`src/rtl/avalon_line_burst_master.sv`:
```
// avalon_line_burst_master: moves one cache line per request as a single Avalon burst (refill or writeback).
// Optional watchdog abort enabled by defining AVALON_BURST_TIMEOUT_EN.
module avalon_line_burst_master #(
  parameter int ADDR_W         = 32,
  parameter int DATA_W         = 32,
  parameter int BURST_LEN      = 8,
  parameter int TIMEOUT_CYCLES = 1024
) (
  input  logic                clk,
  input  logic                rst,
  input  logic                req_valid,
  output logic                req_ready,
  input  logic                req_write,
  input  logic [ADDR_W-1:0]   req_addr,
  output logic [7:0]          wr_idx,
  input  logic [DATA_W-1:0]   wr_data,
  output logic [DATA_W-1:0]   rd_data,
  output logic                rd_valid,
  output logic [7:0]          rd_idx,
  output logic                done,
  output logic                err,
  output logic [ADDR_W-1:0]   av_address,
  output logic [DATA_W/8-1:0] av_byteEnable,
  output logic                av_read,
  output logic                av_write,
  output logic [DATA_W-1:0]   av_writeData,
  output logic                av_beginBurstTransfer,
  output logic [7:0]          av_burstCount,
  input  logic                av_waitRequest,
  input  logic [DATA_W-1:0]   av_readData,
  input  logic                av_readDataValid
);
  localparam int OFF_W = $clog2(BURST_LEN * DATA_W / 8);
  localparam logic [ADDR_W-1:0] OFF_MASK = ADDR_W'((64'd1 << OFF_W) - 64'd1);
  localparam logic [7:0] BLEN8 = 8'(BURST_LEN);
  localparam logic [7:0] LAST = 8'(BURST_LEN - 1);

  typedef enum logic [2:0] {IDLE, RD_CMD, RD_DATA, WR_BURST, DONE} state_t;

  state_t              state_q, state_d;
  logic [ADDR_W-1:0]   addr_q;
  logic [7:0]          beat_q;
  logic                first_q;
  logic [DATA_W-1:0]   rd_data_q;
  logic                rd_valid_q;
  logic [7:0]          rd_idx_q;
  logic                accept, cmd_ok, wr_ok, rd_beat, wr_last, rd_last, timeout;

  assign accept  = req_valid && state_q == IDLE;
  assign cmd_ok  = state_q == RD_CMD && !av_waitRequest;
  assign wr_ok   = state_q == WR_BURST && !av_waitRequest;
  assign wr_last = wr_ok && beat_q == LAST;
  // Beats past the line length are dropped so the index never exceeds BURST_LEN-1.
  assign rd_beat = (state_q == RD_CMD || state_q == RD_DATA) && av_readDataValid && beat_q != BLEN8;
  // Leave RD_DATA only once the last beat has been presented on rd_*.
  assign rd_last = state_q == RD_DATA && rd_valid_q && rd_idx_q == LAST;

  always_ff @(posedge clk)
    state_q <= rst ? IDLE : state_d;

  always_comb begin
    state_d = state_q;
    case (state_q)
      IDLE:     if (req_valid) state_d = req_write ? WR_BURST : RD_CMD;
      RD_CMD:   if (cmd_ok) state_d = RD_DATA;
      RD_DATA:  if (rd_last) state_d = DONE;
      WR_BURST: if (wr_last) state_d = DONE;
      default:  state_d = IDLE;
    endcase
    if (timeout) state_d = DONE;
  end

  always_comb begin
    req_ready             = state_q == IDLE;
    done                  = state_q == DONE;
    av_read               = state_q == RD_CMD;
    av_write              = state_q == WR_BURST;
    av_address            = (av_read || av_write) ? addr_q : '0;
    av_burstCount         = (av_read || av_write) ? BLEN8 : '0;
    av_byteEnable         = (av_read || av_write) ? '1 : '0;
    av_beginBurstTransfer = (av_read && first_q) || (av_write && beat_q == 8'd0);
    wr_idx                = av_write ? beat_q : '0;
    av_writeData          = av_write ? wr_data : '0;
    rd_data               = rd_data_q;
    rd_valid              = rd_valid_q;
    rd_idx                = rd_idx_q;
  end

  always_ff @(posedge clk) begin
    if (rst) begin
      addr_q     <= '0;
      beat_q     <= '0;
      first_q    <= 1'b0;
      rd_data_q  <= '0;
      rd_valid_q <= 1'b0;
      rd_idx_q   <= '0;
    end else begin
      if (accept) addr_q <= req_addr & ~OFF_MASK;
      beat_q     <= accept ? 8'd0 : (wr_ok || rd_beat) ? beat_q + 8'd1 : beat_q;
      first_q    <= state_d == RD_CMD && state_q != RD_CMD;
      rd_valid_q <= rd_beat;
      if (rd_beat) rd_data_q <= av_readData;
      if (rd_beat) rd_idx_q <= beat_q;
    end
  end

`ifdef AVALON_BURST_TIMEOUT_EN
  localparam int WDOG_W = $clog2(TIMEOUT_CYCLES + 1);
  logic [WDOG_W-1:0] wdog_q;
  logic              err_q, active, progress;

  assign active   = state_q == RD_CMD || state_q == RD_DATA || state_q == WR_BURST;
  assign progress = cmd_ok || wr_ok || rd_beat;
  assign timeout  = active && !progress && wdog_q == WDOG_W'(TIMEOUT_CYCLES - 1);
  assign err      = err_q;

  always_ff @(posedge clk) begin
    if (rst) begin
      wdog_q <= '0;
      err_q  <= 1'b0;
    end else begin
      wdog_q <= (accept || timeout || progress || !active) ? '0 : wdog_q + 1'b1;
      err_q  <= accept ? 1'b0 : timeout ? 1'b1 : err_q;
    end
  end
`else
  assign timeout = 1'b0;
  assign err     = 1'b0;
`endif
endmodule

```
`config.mk`:
```
export PLATFORM = ihp-sg13g2
export DESIGN_NAME = avalon_line_burst_master
export DESIGN_NICKNAME = d
export VERILOG_FILES = /design/src/rtl/avalon_line_burst_master.sv
export SDC_FILE = /design/constraint.sdc
export NUM_CORES = 1
export LEC_CHECK = 0
export BUFFER_PORTS_ARGS = -buffer_cell sg13g2_buf_2
export CORE_MARGIN = 18
export CORE_UTILIZATION = 34
export CTS_CLUSTER_SIZE = 6
export DETAILED_ROUTE_END_ITERATION = 7
export PLACE_DENSITY_LB_ADDON = 0.08
export REMOVE_ABC_BUFFERS = 1
export SYNTH_ARGS = -nofsm -noshare
export SYNTH_HDL_FRONTEND = slang
export SYNTH_SLANG_ARGS = --single-unit
```
`constraint.sdc`:
```
create_clock -name clk -period 1.3 [get_ports clk]
set_input_delay 0.13 -clock clk [delete_from_list [all_inputs] [get_ports clk]]
set_output_delay 0.13 -clock clk [all_outputs]
set_load 0.01 [all_outputs]
```
==> metrics, run 1 <==
R2R Setup Slk 100 ps; TritonCTS Buffers 17; P&R area growth vs syn 64.6%; GR Util All Layers 7.80%; Setup Crit Path Kind register to output pin; Final ANT Viol Nets 0; switch share 17.6%; clock share of power 37.1%; Critical Path End Type output pin; PD cells 590 nW/um^2; max-slew violations 0; Top Ports 233; Critical Path RT 1170 ps; DRC 0; DIE AREA 33200 um^2; Chip Height 182 um; Well-Tap Cells 0; final hold vios 0; #FFs+latches synth 80; initial antenna violation count 0; RSZ-0062 raised after global routing yes; Ys Warns 1; GR Metal4 Demand/Resource 0.109%; Hold WS 11.7 ps; DP HPWL 15900 um; GR Util Metal3 12.8%; Reg clk slew, reported paths 30 ps; combinational share of power 12.1%; row cnt 38; Detailed Route WL 19800 um; Mapped Area 7260 um^2; Worst Hold Class primary input to register; Die Wd 182 um; antenna cells 0; grt ovf 0; Via density 4.69; Skew-Pair Late Insertion Delay 290 ps; Iter 0 DRT Violations 160; Pint 5810 uW; Net Sw Power 1240 uW; DR pass1 iterations 4; Period Utilization, post-route 96.9%; clock root cell buf_8; htree depth 4; Total Nets Final 982; CTS tree built; fmax 794 MHz; port bufs 214; Least-Margin Pin Slew 220 ps; GR Util Metal2 19.1%; Final setup viols 0; vias in the first global route 4345; Tmin final 1260 ps; WL/cell 22.6 um; Avg Inst Size Synth 15.2 um^2; max-fanout violation count 1; failing checks fanout limit; Leak 0.650 uW; Sequential Power Share 50.8%; fin util 57.2%; MaxCap Viol Count 0; largest net degree at the start of global routing 17; startpoint types register; fraction of layout cells with a size suffix above 1 31.8%; CP max FO 8; status complete, but fails checks; Worst EP arrival 1130 ps; clock skew 4.81 ps; synth unique cells 29; Starting Density 34.7%; sequential cell area fraction in the yosys report 54.0%; Gate Count Post-Synth 476; Max-slew headroom 91.2%; Peak supply drop 0.0178 V; CTS Buffer Depth 2; via count 4119; fill count 1165; core box area 20900 um^2; Sink Count 80; GR peak layer Metal2; first-pass GRT wire length 29400 um; final weighted congestion in routability-driven placement 0.604
[kinds of logic after synthesis]
kind of cell	synth area share, %
simple gates	28.5
compound gates	11.1
flops	54.0
buf+inv	6.03
other cells	0.200
xor+xnor	0.200
[final cells by class]
type / instances / area, um^2 / area share [%]
clock buffer: 17 / 749 / 6.27
sequential: 80 / 3930 / 32.9
tie: 93 / 675 / 5.65
timing repair buffer: 344 / 3650 / 30.6
multi-input combinational: 337 / 2890 / 24.2
inverter: 7 / 45.4 / 0.380
[final timing paths]
| path | from | end | cells after the start |
|---|---|---|---|
| max reg2reg | state_q[1] | beat_q[6] | 7 |
| max | state_q[1] | av_writeData[13] | 7 |
| min reg2reg | rd_data[31] | rd_data[31] | 2 |
| min | av_readData[0] | rd_data[0] | 3 |
[cell usage in the layout (no fill, tap or decap), drive strengths merged, types with 3 or more instances in the layout]
cell / count
nand2: 139
nor2: 7
and2: 72
tiehi: 80
or3: 5
nand2b: 3
dlygate4sd3: 44
tielo: 13
or4: 3
o21ai: 9
a21oi: 76
dfrbpq: 80
inv: 7
nand3: 7
buf: 317
nor3: 5
[cells in the mapped netlist]
library cell	n	share of area, %
a21oi_1	76	9.5
a221oi_1	1	0.20
a22oi_1	2	0.30
and2_1	72	9.0
and3_1	2	0.35
and4_1	1	0.20
buf_1	41	4.1
buf_2	7	0.88
buf_4	1	0.20
buf_8	1	0.33
dfrbpq_1	80	54
inv_1	7	0.53
nand2_1	138	14
nand2_2	1	0.15
nand2b_1	3	0.38
nand3_1	7	0.88
nand4_1	2	0.30
nor2_1	6	0.60
nor2_2	1	0.15
nor3_1	4	0.50
nor3_2	1	0.23
nor4_1	1	0.15
nor4_2	1	0.30
o21ai_1	9	1.1
or3_1	5	0.88
or4_1	3	0.60
tiehi	1	0.10
tielo	1	0.10
xor2_1	1	0.20
[critical path: stages (launching register included)]
cell and delay, ps:
dfrbpq_2 230, buf_8 90, and2_2 110, buf_8 90, buf_16 80, buf_16 60
and2_1 90, buf_2 90
[power by group through the flow]
stage | sequential, uW | clock [uW] | combinational [uW]
2_1_floorplan | 3610 | 0 | 279
3_3_place_gp | 3610 | 0 | 688
3_5_place_dp | 3610 | 0 | 696
4_1_cts | 3580 | 2670 | 788
5_1_grt | 3590 | 2780 | 942
6_report | 3580 | 2620 | 852
[state kept, by name (all words and copies together) (netlist names)]
name / flops
rd_idx: 8
first_q: 1
state_q: 3
rd_valid: 1
addr_q: 27
rd_data: 32
beat_q: 8
[metrics by stage]
| stage | setup TNS (ps) | area [um^2] | worst slack [ps] | instances | power, uW |
|---|---|---|---|---|---|
| 3_3_place_gp | 0 | 10100 | 30.4 | 801 | 4290 |
| 2_1_floorplan | -19800 | 7520 | -777 | 517 | 3890 |
| 4_1_cts | -1.65 | 11500 | -1.65 | 860 | 7040 |
| 3_5_place_dp | -22.8 | 10100 | -17.5 | 801 | 4310 |
| 6_report | 0 | 11900 | 40.2 | 878 | 7050 |
| 5_1_grt | -346 | 11900 | -32.6 | 878 | 7310 |
[per-layer routing]
layer	wire, um	vias up
Metal1	-	2301
Metal2	10700	1783
Metal4	206	2
Metal3	8880	33
Metal5	2	-
[timing repair]
action,CTS,global route
setup endpoints to repair,72,86
gates resized for setup,18,30
setup buffers,4,12
hold buffers,38,6
hold endpoints to repair,38,6
pin swaps,1,19
Note: power is estimated with default switching activity, not from simulation.
==> inputs of run 2 (changes only) <==
- CORE_UTILIZATION: 34 -> 47
==> metrics, run 2 (synthesized netlist as in run 1, its figures left out) <==
status complete, but fails checks; failing checks fanout limit; MaxCap Viol Count 0 (unchanged); max reg flops 32 (unchanged); GR Util Metal2 28.1% (+9.0 points); CP cell instances inv_4, nand2_2, inv_2, and2_2, buf_8, buf_4, and2_1, buf_2; Reg clk slew, reported paths 30 ps (about the same); max-slew violations 0 (unchanged); commonest non-fill, non-tap cell in the layout buf_2; first-pass GRT wire length 31800 um (+8.1%); Sequential Power Share 59.8% (+9.0 points); final weighted congestion in routability-driven placement 0.630 (+4.4%); WL Metal4 554 um (+170%); Peak supply drop 0.0392 V (+120%); largest net degree at the start of global routing 17 (unchanged); max-fanout violation count 1 (unchanged); Worst EP arrival 1160 ps (+30 ps); vias in the first global route 4495 (+3.5%); WL/cell 23.3 um (+3.4%); Least-Margin Pin Slew 231 ps (+10.6 ps); Sink Count 80 (unchanged); via count 4323 (+5.0%); Worst Hold Class primary input to register; GR peak layer Metal2; slowest CP cell dfrbpq_2; switch share 18.3% (+0.74 points); Starting Density 48.4% (+14 points); Well-Tap Cells 0 (unchanged); RSZ-0062 raised after global routing yes; htree depth 4 (unchanged); Tmin final 1290 ps (+30.3 ps); Skew-Pair Late Insertion Delay 330 ps (+40 ps); Final ANT Viol Nets 0 (unchanged); DP HPWL 15400 um (-2.9%); final hold vios 0 (unchanged); Bufs and invs on worst path 5 (unchanged); combinational share of power 14.3% (+2.2 points); PD cells 514 nW/um^2 (-13%); Die Wd 160 um (-12%); Period Utilization, post-route 99.2% (+2.3 points); grt ovf 0 (unchanged); startpoint types register; Critical Path Max Stage Delay 200 ps (-30 ps); commonest non-fill, non-tap cells in the layout buf_2, nand2_1, tiehi; CTS Buffer Depth 2 (unchanged); Total Nets Final 987 (+0.51%); Critical Path RT 1170 ps (about the same); Placed Area 9960 um^2 (-0.88%); family with the most delay on the worst path buffers and inverters; DR pass1 iterations 4 (unchanged); row cnt 32 (-16%); dpl cells 796 (-0.62%); initial antenna violation count 0 (unchanged); CP max FO 8 (unchanged); TritonCTS Buffers 17 (unchanged); fraction of layout cells with a size suffix above 1 30.9% (-0.86 points); Via density 4.90 (+4.4%); GR Util All Layers 10.9% (+3.1 points); Final setup viols 0 (unchanged); antenna cells 0 (unchanged); GR Metal4 Demand/Resource 0.337% (+0.23 points); clock share of power 25.8% (-11 points); non-filler cells, final 883 (+0.57%); GR Util Metal3 16.4% (+3.7 points); Tot Pwr 5970 uW (-15%); DRC 0 (unchanged); core box area 15000 um^2 (-28%); Leak 0.300 uW (-54%); DIE AREA 25700 um^2 (-23%); Detailed Route WL 20600 um (+4.0%); Max-slew headroom 90.8% (-0.42 points); clock root cell buf_4; final instance area 11600 um^2 (-2.7%); setup ws final 9.88 ps (-30.3 ps); P&R area growth vs syn 60.0%; Pint 4880 uW (-16%); Chip Height 160 um (-12%); Net Sw Power 1100 uW (-12%); Setup Crit Path Kind register to output pin; port bufs 214 (unchanged); fmax 775 MHz (-2.3%); Critical Path End Type output pin; clock skew 3.07 ps (-1.75 ps); Setup WS pre-CTS 6.71 ps (+24.2 ps); Top Ports 233 (unchanged); Iter 0 DRT Violations 257 (+61%); length of routed Metal3 wiring 9020 um (+1.6%); Metal2 wire length 11000 um (+2.8%); CTS tree built
run 2: cell types whose count changed in the layout (fill, tap and decap cells not counted), moves of 2 or more:
cell           previous run  this run
buf_1                    52        47
buf_16                   20         2
buf_4                     6         9
buf_8                    10        19
dfrbpq_1                 76        78
dfrbpq_2                  4         2
dlygate4sd3_1            44        60
run 2: timing repair:
item,CTS,global route
resized for setup,20,24
pin swaps,1,14
hold buffers,59,1
endpoints found under the hold margin,58,1
setup buffers,4,7
setup endpoints to repair,71,121
run 2: area by class of cell:
type / instances / area (um^2)
tie cells: 93 / 675
repair buffers: 349 / 3680
fillers: 667 / 3370
multi-input cells: 337 / 2900
inverters: 7 / 45.4
flip-flops and latches: 80 / 3920
clock buffers: 17 / 392
run 2: per-stage QoR:
stage | hold slack [ps] | TNS, ps | util [%]
floorplan | 183 | -19800 | -
global placement | 285 | 0 | 66.5
detailed placement | 289 | 0 | 66.5
CTS | 0.676 | 0 | 76.4
global route | 39.8 | -3250 | 77.5
finish | 46.2 | 0 | 77.5
run 2: final timing paths:
check | start | endpoint | slack (ps) | depth (start not counted)
max | state_q[2] | av_writeData[20] | 10 | 8
min | av_waitRequest | state_q[0] | 50 | 3
max reg2reg | state_q[0] | rd_data[0] | 80 | 8
min reg2reg | addr_q[17] | addr_q[17] | 300 | 2
run 2: metal layers:
layer	vias up	share of wire, %
Metal1	2315	-
Metal2	1912	54
Metal3	96	44
Metal4	0	2.7
Metal5	-	0
run 2: power groups by stage:
stage / logic, uW / clock network [uW] / registers [uW]
floorplan: 279 / 0 / 3610
global placement: 654 / 0 / 3600
detailed placement: 673 / 0 / 3610
CTS: 808 / 1570 / 3570
global route: 942 / 1680 / 3580
finish: 857 / 1540 / 3570
run 2: worst min-delay path, stage by stage:
cell	delay, ps
buf_2	70
o21ai_1	80
a21oi_1	50
==> inputs of run 3 (changes only) <==
- CORE_UTILIZATION: 47 -> 49
- RECOVER_POWER: default -> 100
- clock period: 1.3 -> 1.5 ns (I/O delays scaled with it)
==> metrics, run 3 (synthesized netlist as in run 1, its figures left out) <==
max-fanout violation count 1 (unchanged); Total Nets Final 967 (-2.0%); Skew-Pair Late Insertion Delay 330 ps (about the same); Detailed Route WL 19700 um (-4.2%); DRC 0 (unchanged); clock root cell buf_4; CP max FO 8 (unchanged); fraction of layout cells with a size suffix above 1 16.1% (-15 points); Tmin final 1400 ps; failing checks fanout limit; final instance area 11100 um^2 (-4.2%); dpl cells 785 (-1.4%); WHS Endpoint addr_q[17]; WL/cell 22.9 um (-2.0%); row cnt 31 (-3.1%); Sequential Power Share 60.7% (+0.9 points); Sink Count 80 (unchanged); Well-Tap Cells 0 (unchanged); core box area 14200 um^2 (-5.0%); Reg clk slew, reported paths 30 ps (about the same); Top Ports 233 (unchanged); hold depth 3 (unchanged); max-slew violations 0 (unchanged); Least-Margin Pin Slew 309 ps (+79.0 ps); Critical Path RT 1690 ps (+520 ps); clock skew 2.86 ps (-0.208 ps); reg-to-reg startpoint beat_q[4]; status complete, but fails checks; non-filler cells, final 863 (-2.3%); grt ovf 0 (unchanged); Setup Crit Path Kind register to register; largest net degree at the start of global routing 17 (unchanged); final weighted congestion in routability-driven placement 0.541 (-14%); Chip Height 158 um (-1.6%); Final ANT Viol Nets 0 (unchanged); Fin Setup TNS 0 ps (unchanged); fill count 664 (-0.45%); Placed Area 9940 um^2 (-0.29%); DP HPWL 15400 um (-0.61%); commonest non-fill, non-tap cell in the layout buf_1; Worst EP arrival 1590 ps (+430 ps); via count 4232 (-2.1%); htree depth 4 (unchanged); vias in the first global route 4306 (-4.2%); Pint 4180 uW (-14%); TritonCTS Buffers 17 (unchanged); P&R area growth vs syn 53.3%; Starting Density 51.0% (+2.6 points); Peak supply drop 0.0107 V (-73%); switch share 18.2% (-0.17 points); RSZ-0062 raised after global routing no; max reg flops 32 (unchanged); fmax 716 MHz; Net Sw Power 927 uW (-15%); Die Wd 158 um (-1.6%); Critical Path End Type register; Hold WS 16.9 ps (-29.3 ps); MaxCap Viol Count 0 (unchanged); GR Util All Layers 10.4% (-0.47 points); FF-to-FF End rd_data[3]; hold path startpoint req_addr[17]; worst r2r path cells 7 (-1); Worst Hold Class primary input to register; PD cells 459 nW/um^2 (-11%); Period Utilization, post-route 93.1%; clock share of power 26.0% (+0.2 points); final hold vios 0 (unchanged); initial antenna violation count 0 (unchanged); R2R Setup Slk 100 ps (+20 ps); Via density 4.90 (+0.16%); commonest non-fill, non-tap cells in the layout buf_1, nand2_1, buf_2; startpoint types register; port bufs 214 (unchanged); antenna cells 0 (unchanged); DIE AREA 24900 um^2 (-3.2%); first-pass GRT wire length 29300 um (-7.6%); Final setup viols 0 (unchanged); combinational share of power 13.3% (-1.0 points); Leak 0.266 uW (-11%); CTS tree built; fin util 78.2% (+0.67 points); Iter 0 DRT Violations 191 (-26%); CTS Buffer Depth 2 (unchanged); Max-slew headroom 87.7% (-3.1 points); DR pass1 iterations 4 (unchanged)
## run 3: worst max-delay path by stage
stage          cells after the start                to       start  slack, ps
4_1_cts                            9  av_writeData[23]  state_q[2]         30
3_3_place_gp                       7       rd_data[11]  state_q[0]        180
6_report                           7        rd_data[3]   beat_q[4]        100
2_1_floorplan                      7         beat_q[7]  state_q[2]       -580
3_5_place_dp                       7        rd_data[5]  state_q[0]        130
5_1_grt                            8         wr_idx[4]  state_q[2]         10
## run 3: cell type report
| class | instances | area (um^2) | share of cell area, % |
|---|---|---|---|
| sequential | 80 | 3920 | 35.3 |
| timing repair buffer | 329 | 3210 | 28.8 |
| multi-input combinational | 337 | 2880 | 25.9 |
| tie | 93 | 675 | 6.07 |
| clock buffer | 17 | 392 | 3.52 |
| inverter | 7 | 45.4 | 0.408 |
## run 3: power groups by stage
stage | clock network [uW] | registers [uW] | logic, uW
finish | 1330 | 3100 | 679
global route | 1460 | 3110 | 748
CTS | 1370 | 3100 | 689
detailed placement | 0 | 3130 | 594
global placement | 0 | 3120 | 579
floorplan | 0 | 3130 | 242
## run 3: timing repair
item,4_1_cts,5_1_grt
hold buffers,55,4
pin swaps,0,0
endpoints found under the hold margin,54,4
setup buffers,2,0
endpoints found under the setup margin,38,28
resized for setup,5,8
## run 3: worst max-delay path, cell delays in order, from the launching register on
cell and delay, ps:
dfrbpq_1 230, nor4_2 220, nand3_1 170, nand2_1 200
buf_8 140, buf_2 120, nand2_1 90, a21oi_1 100
## run 3: metal layers
layer   wire length, um  part of all wire (%)  track usage [%]
Metal2            10400                    52             26.5
Metal3             8710                    44             16.1
Metal4              658                   3.3            0.147
Metal5               12                 0.061                0
## run 3: stage by stage
stage	setup WS [ps]	total power, uW
4_1_cts	26.3	5160
6_report	103	5110
3_5_place_dp	129	3720
2_1_floorplan	-577	3370
3_3_place_gp	180	3700
5_1_grt	10.7	5310
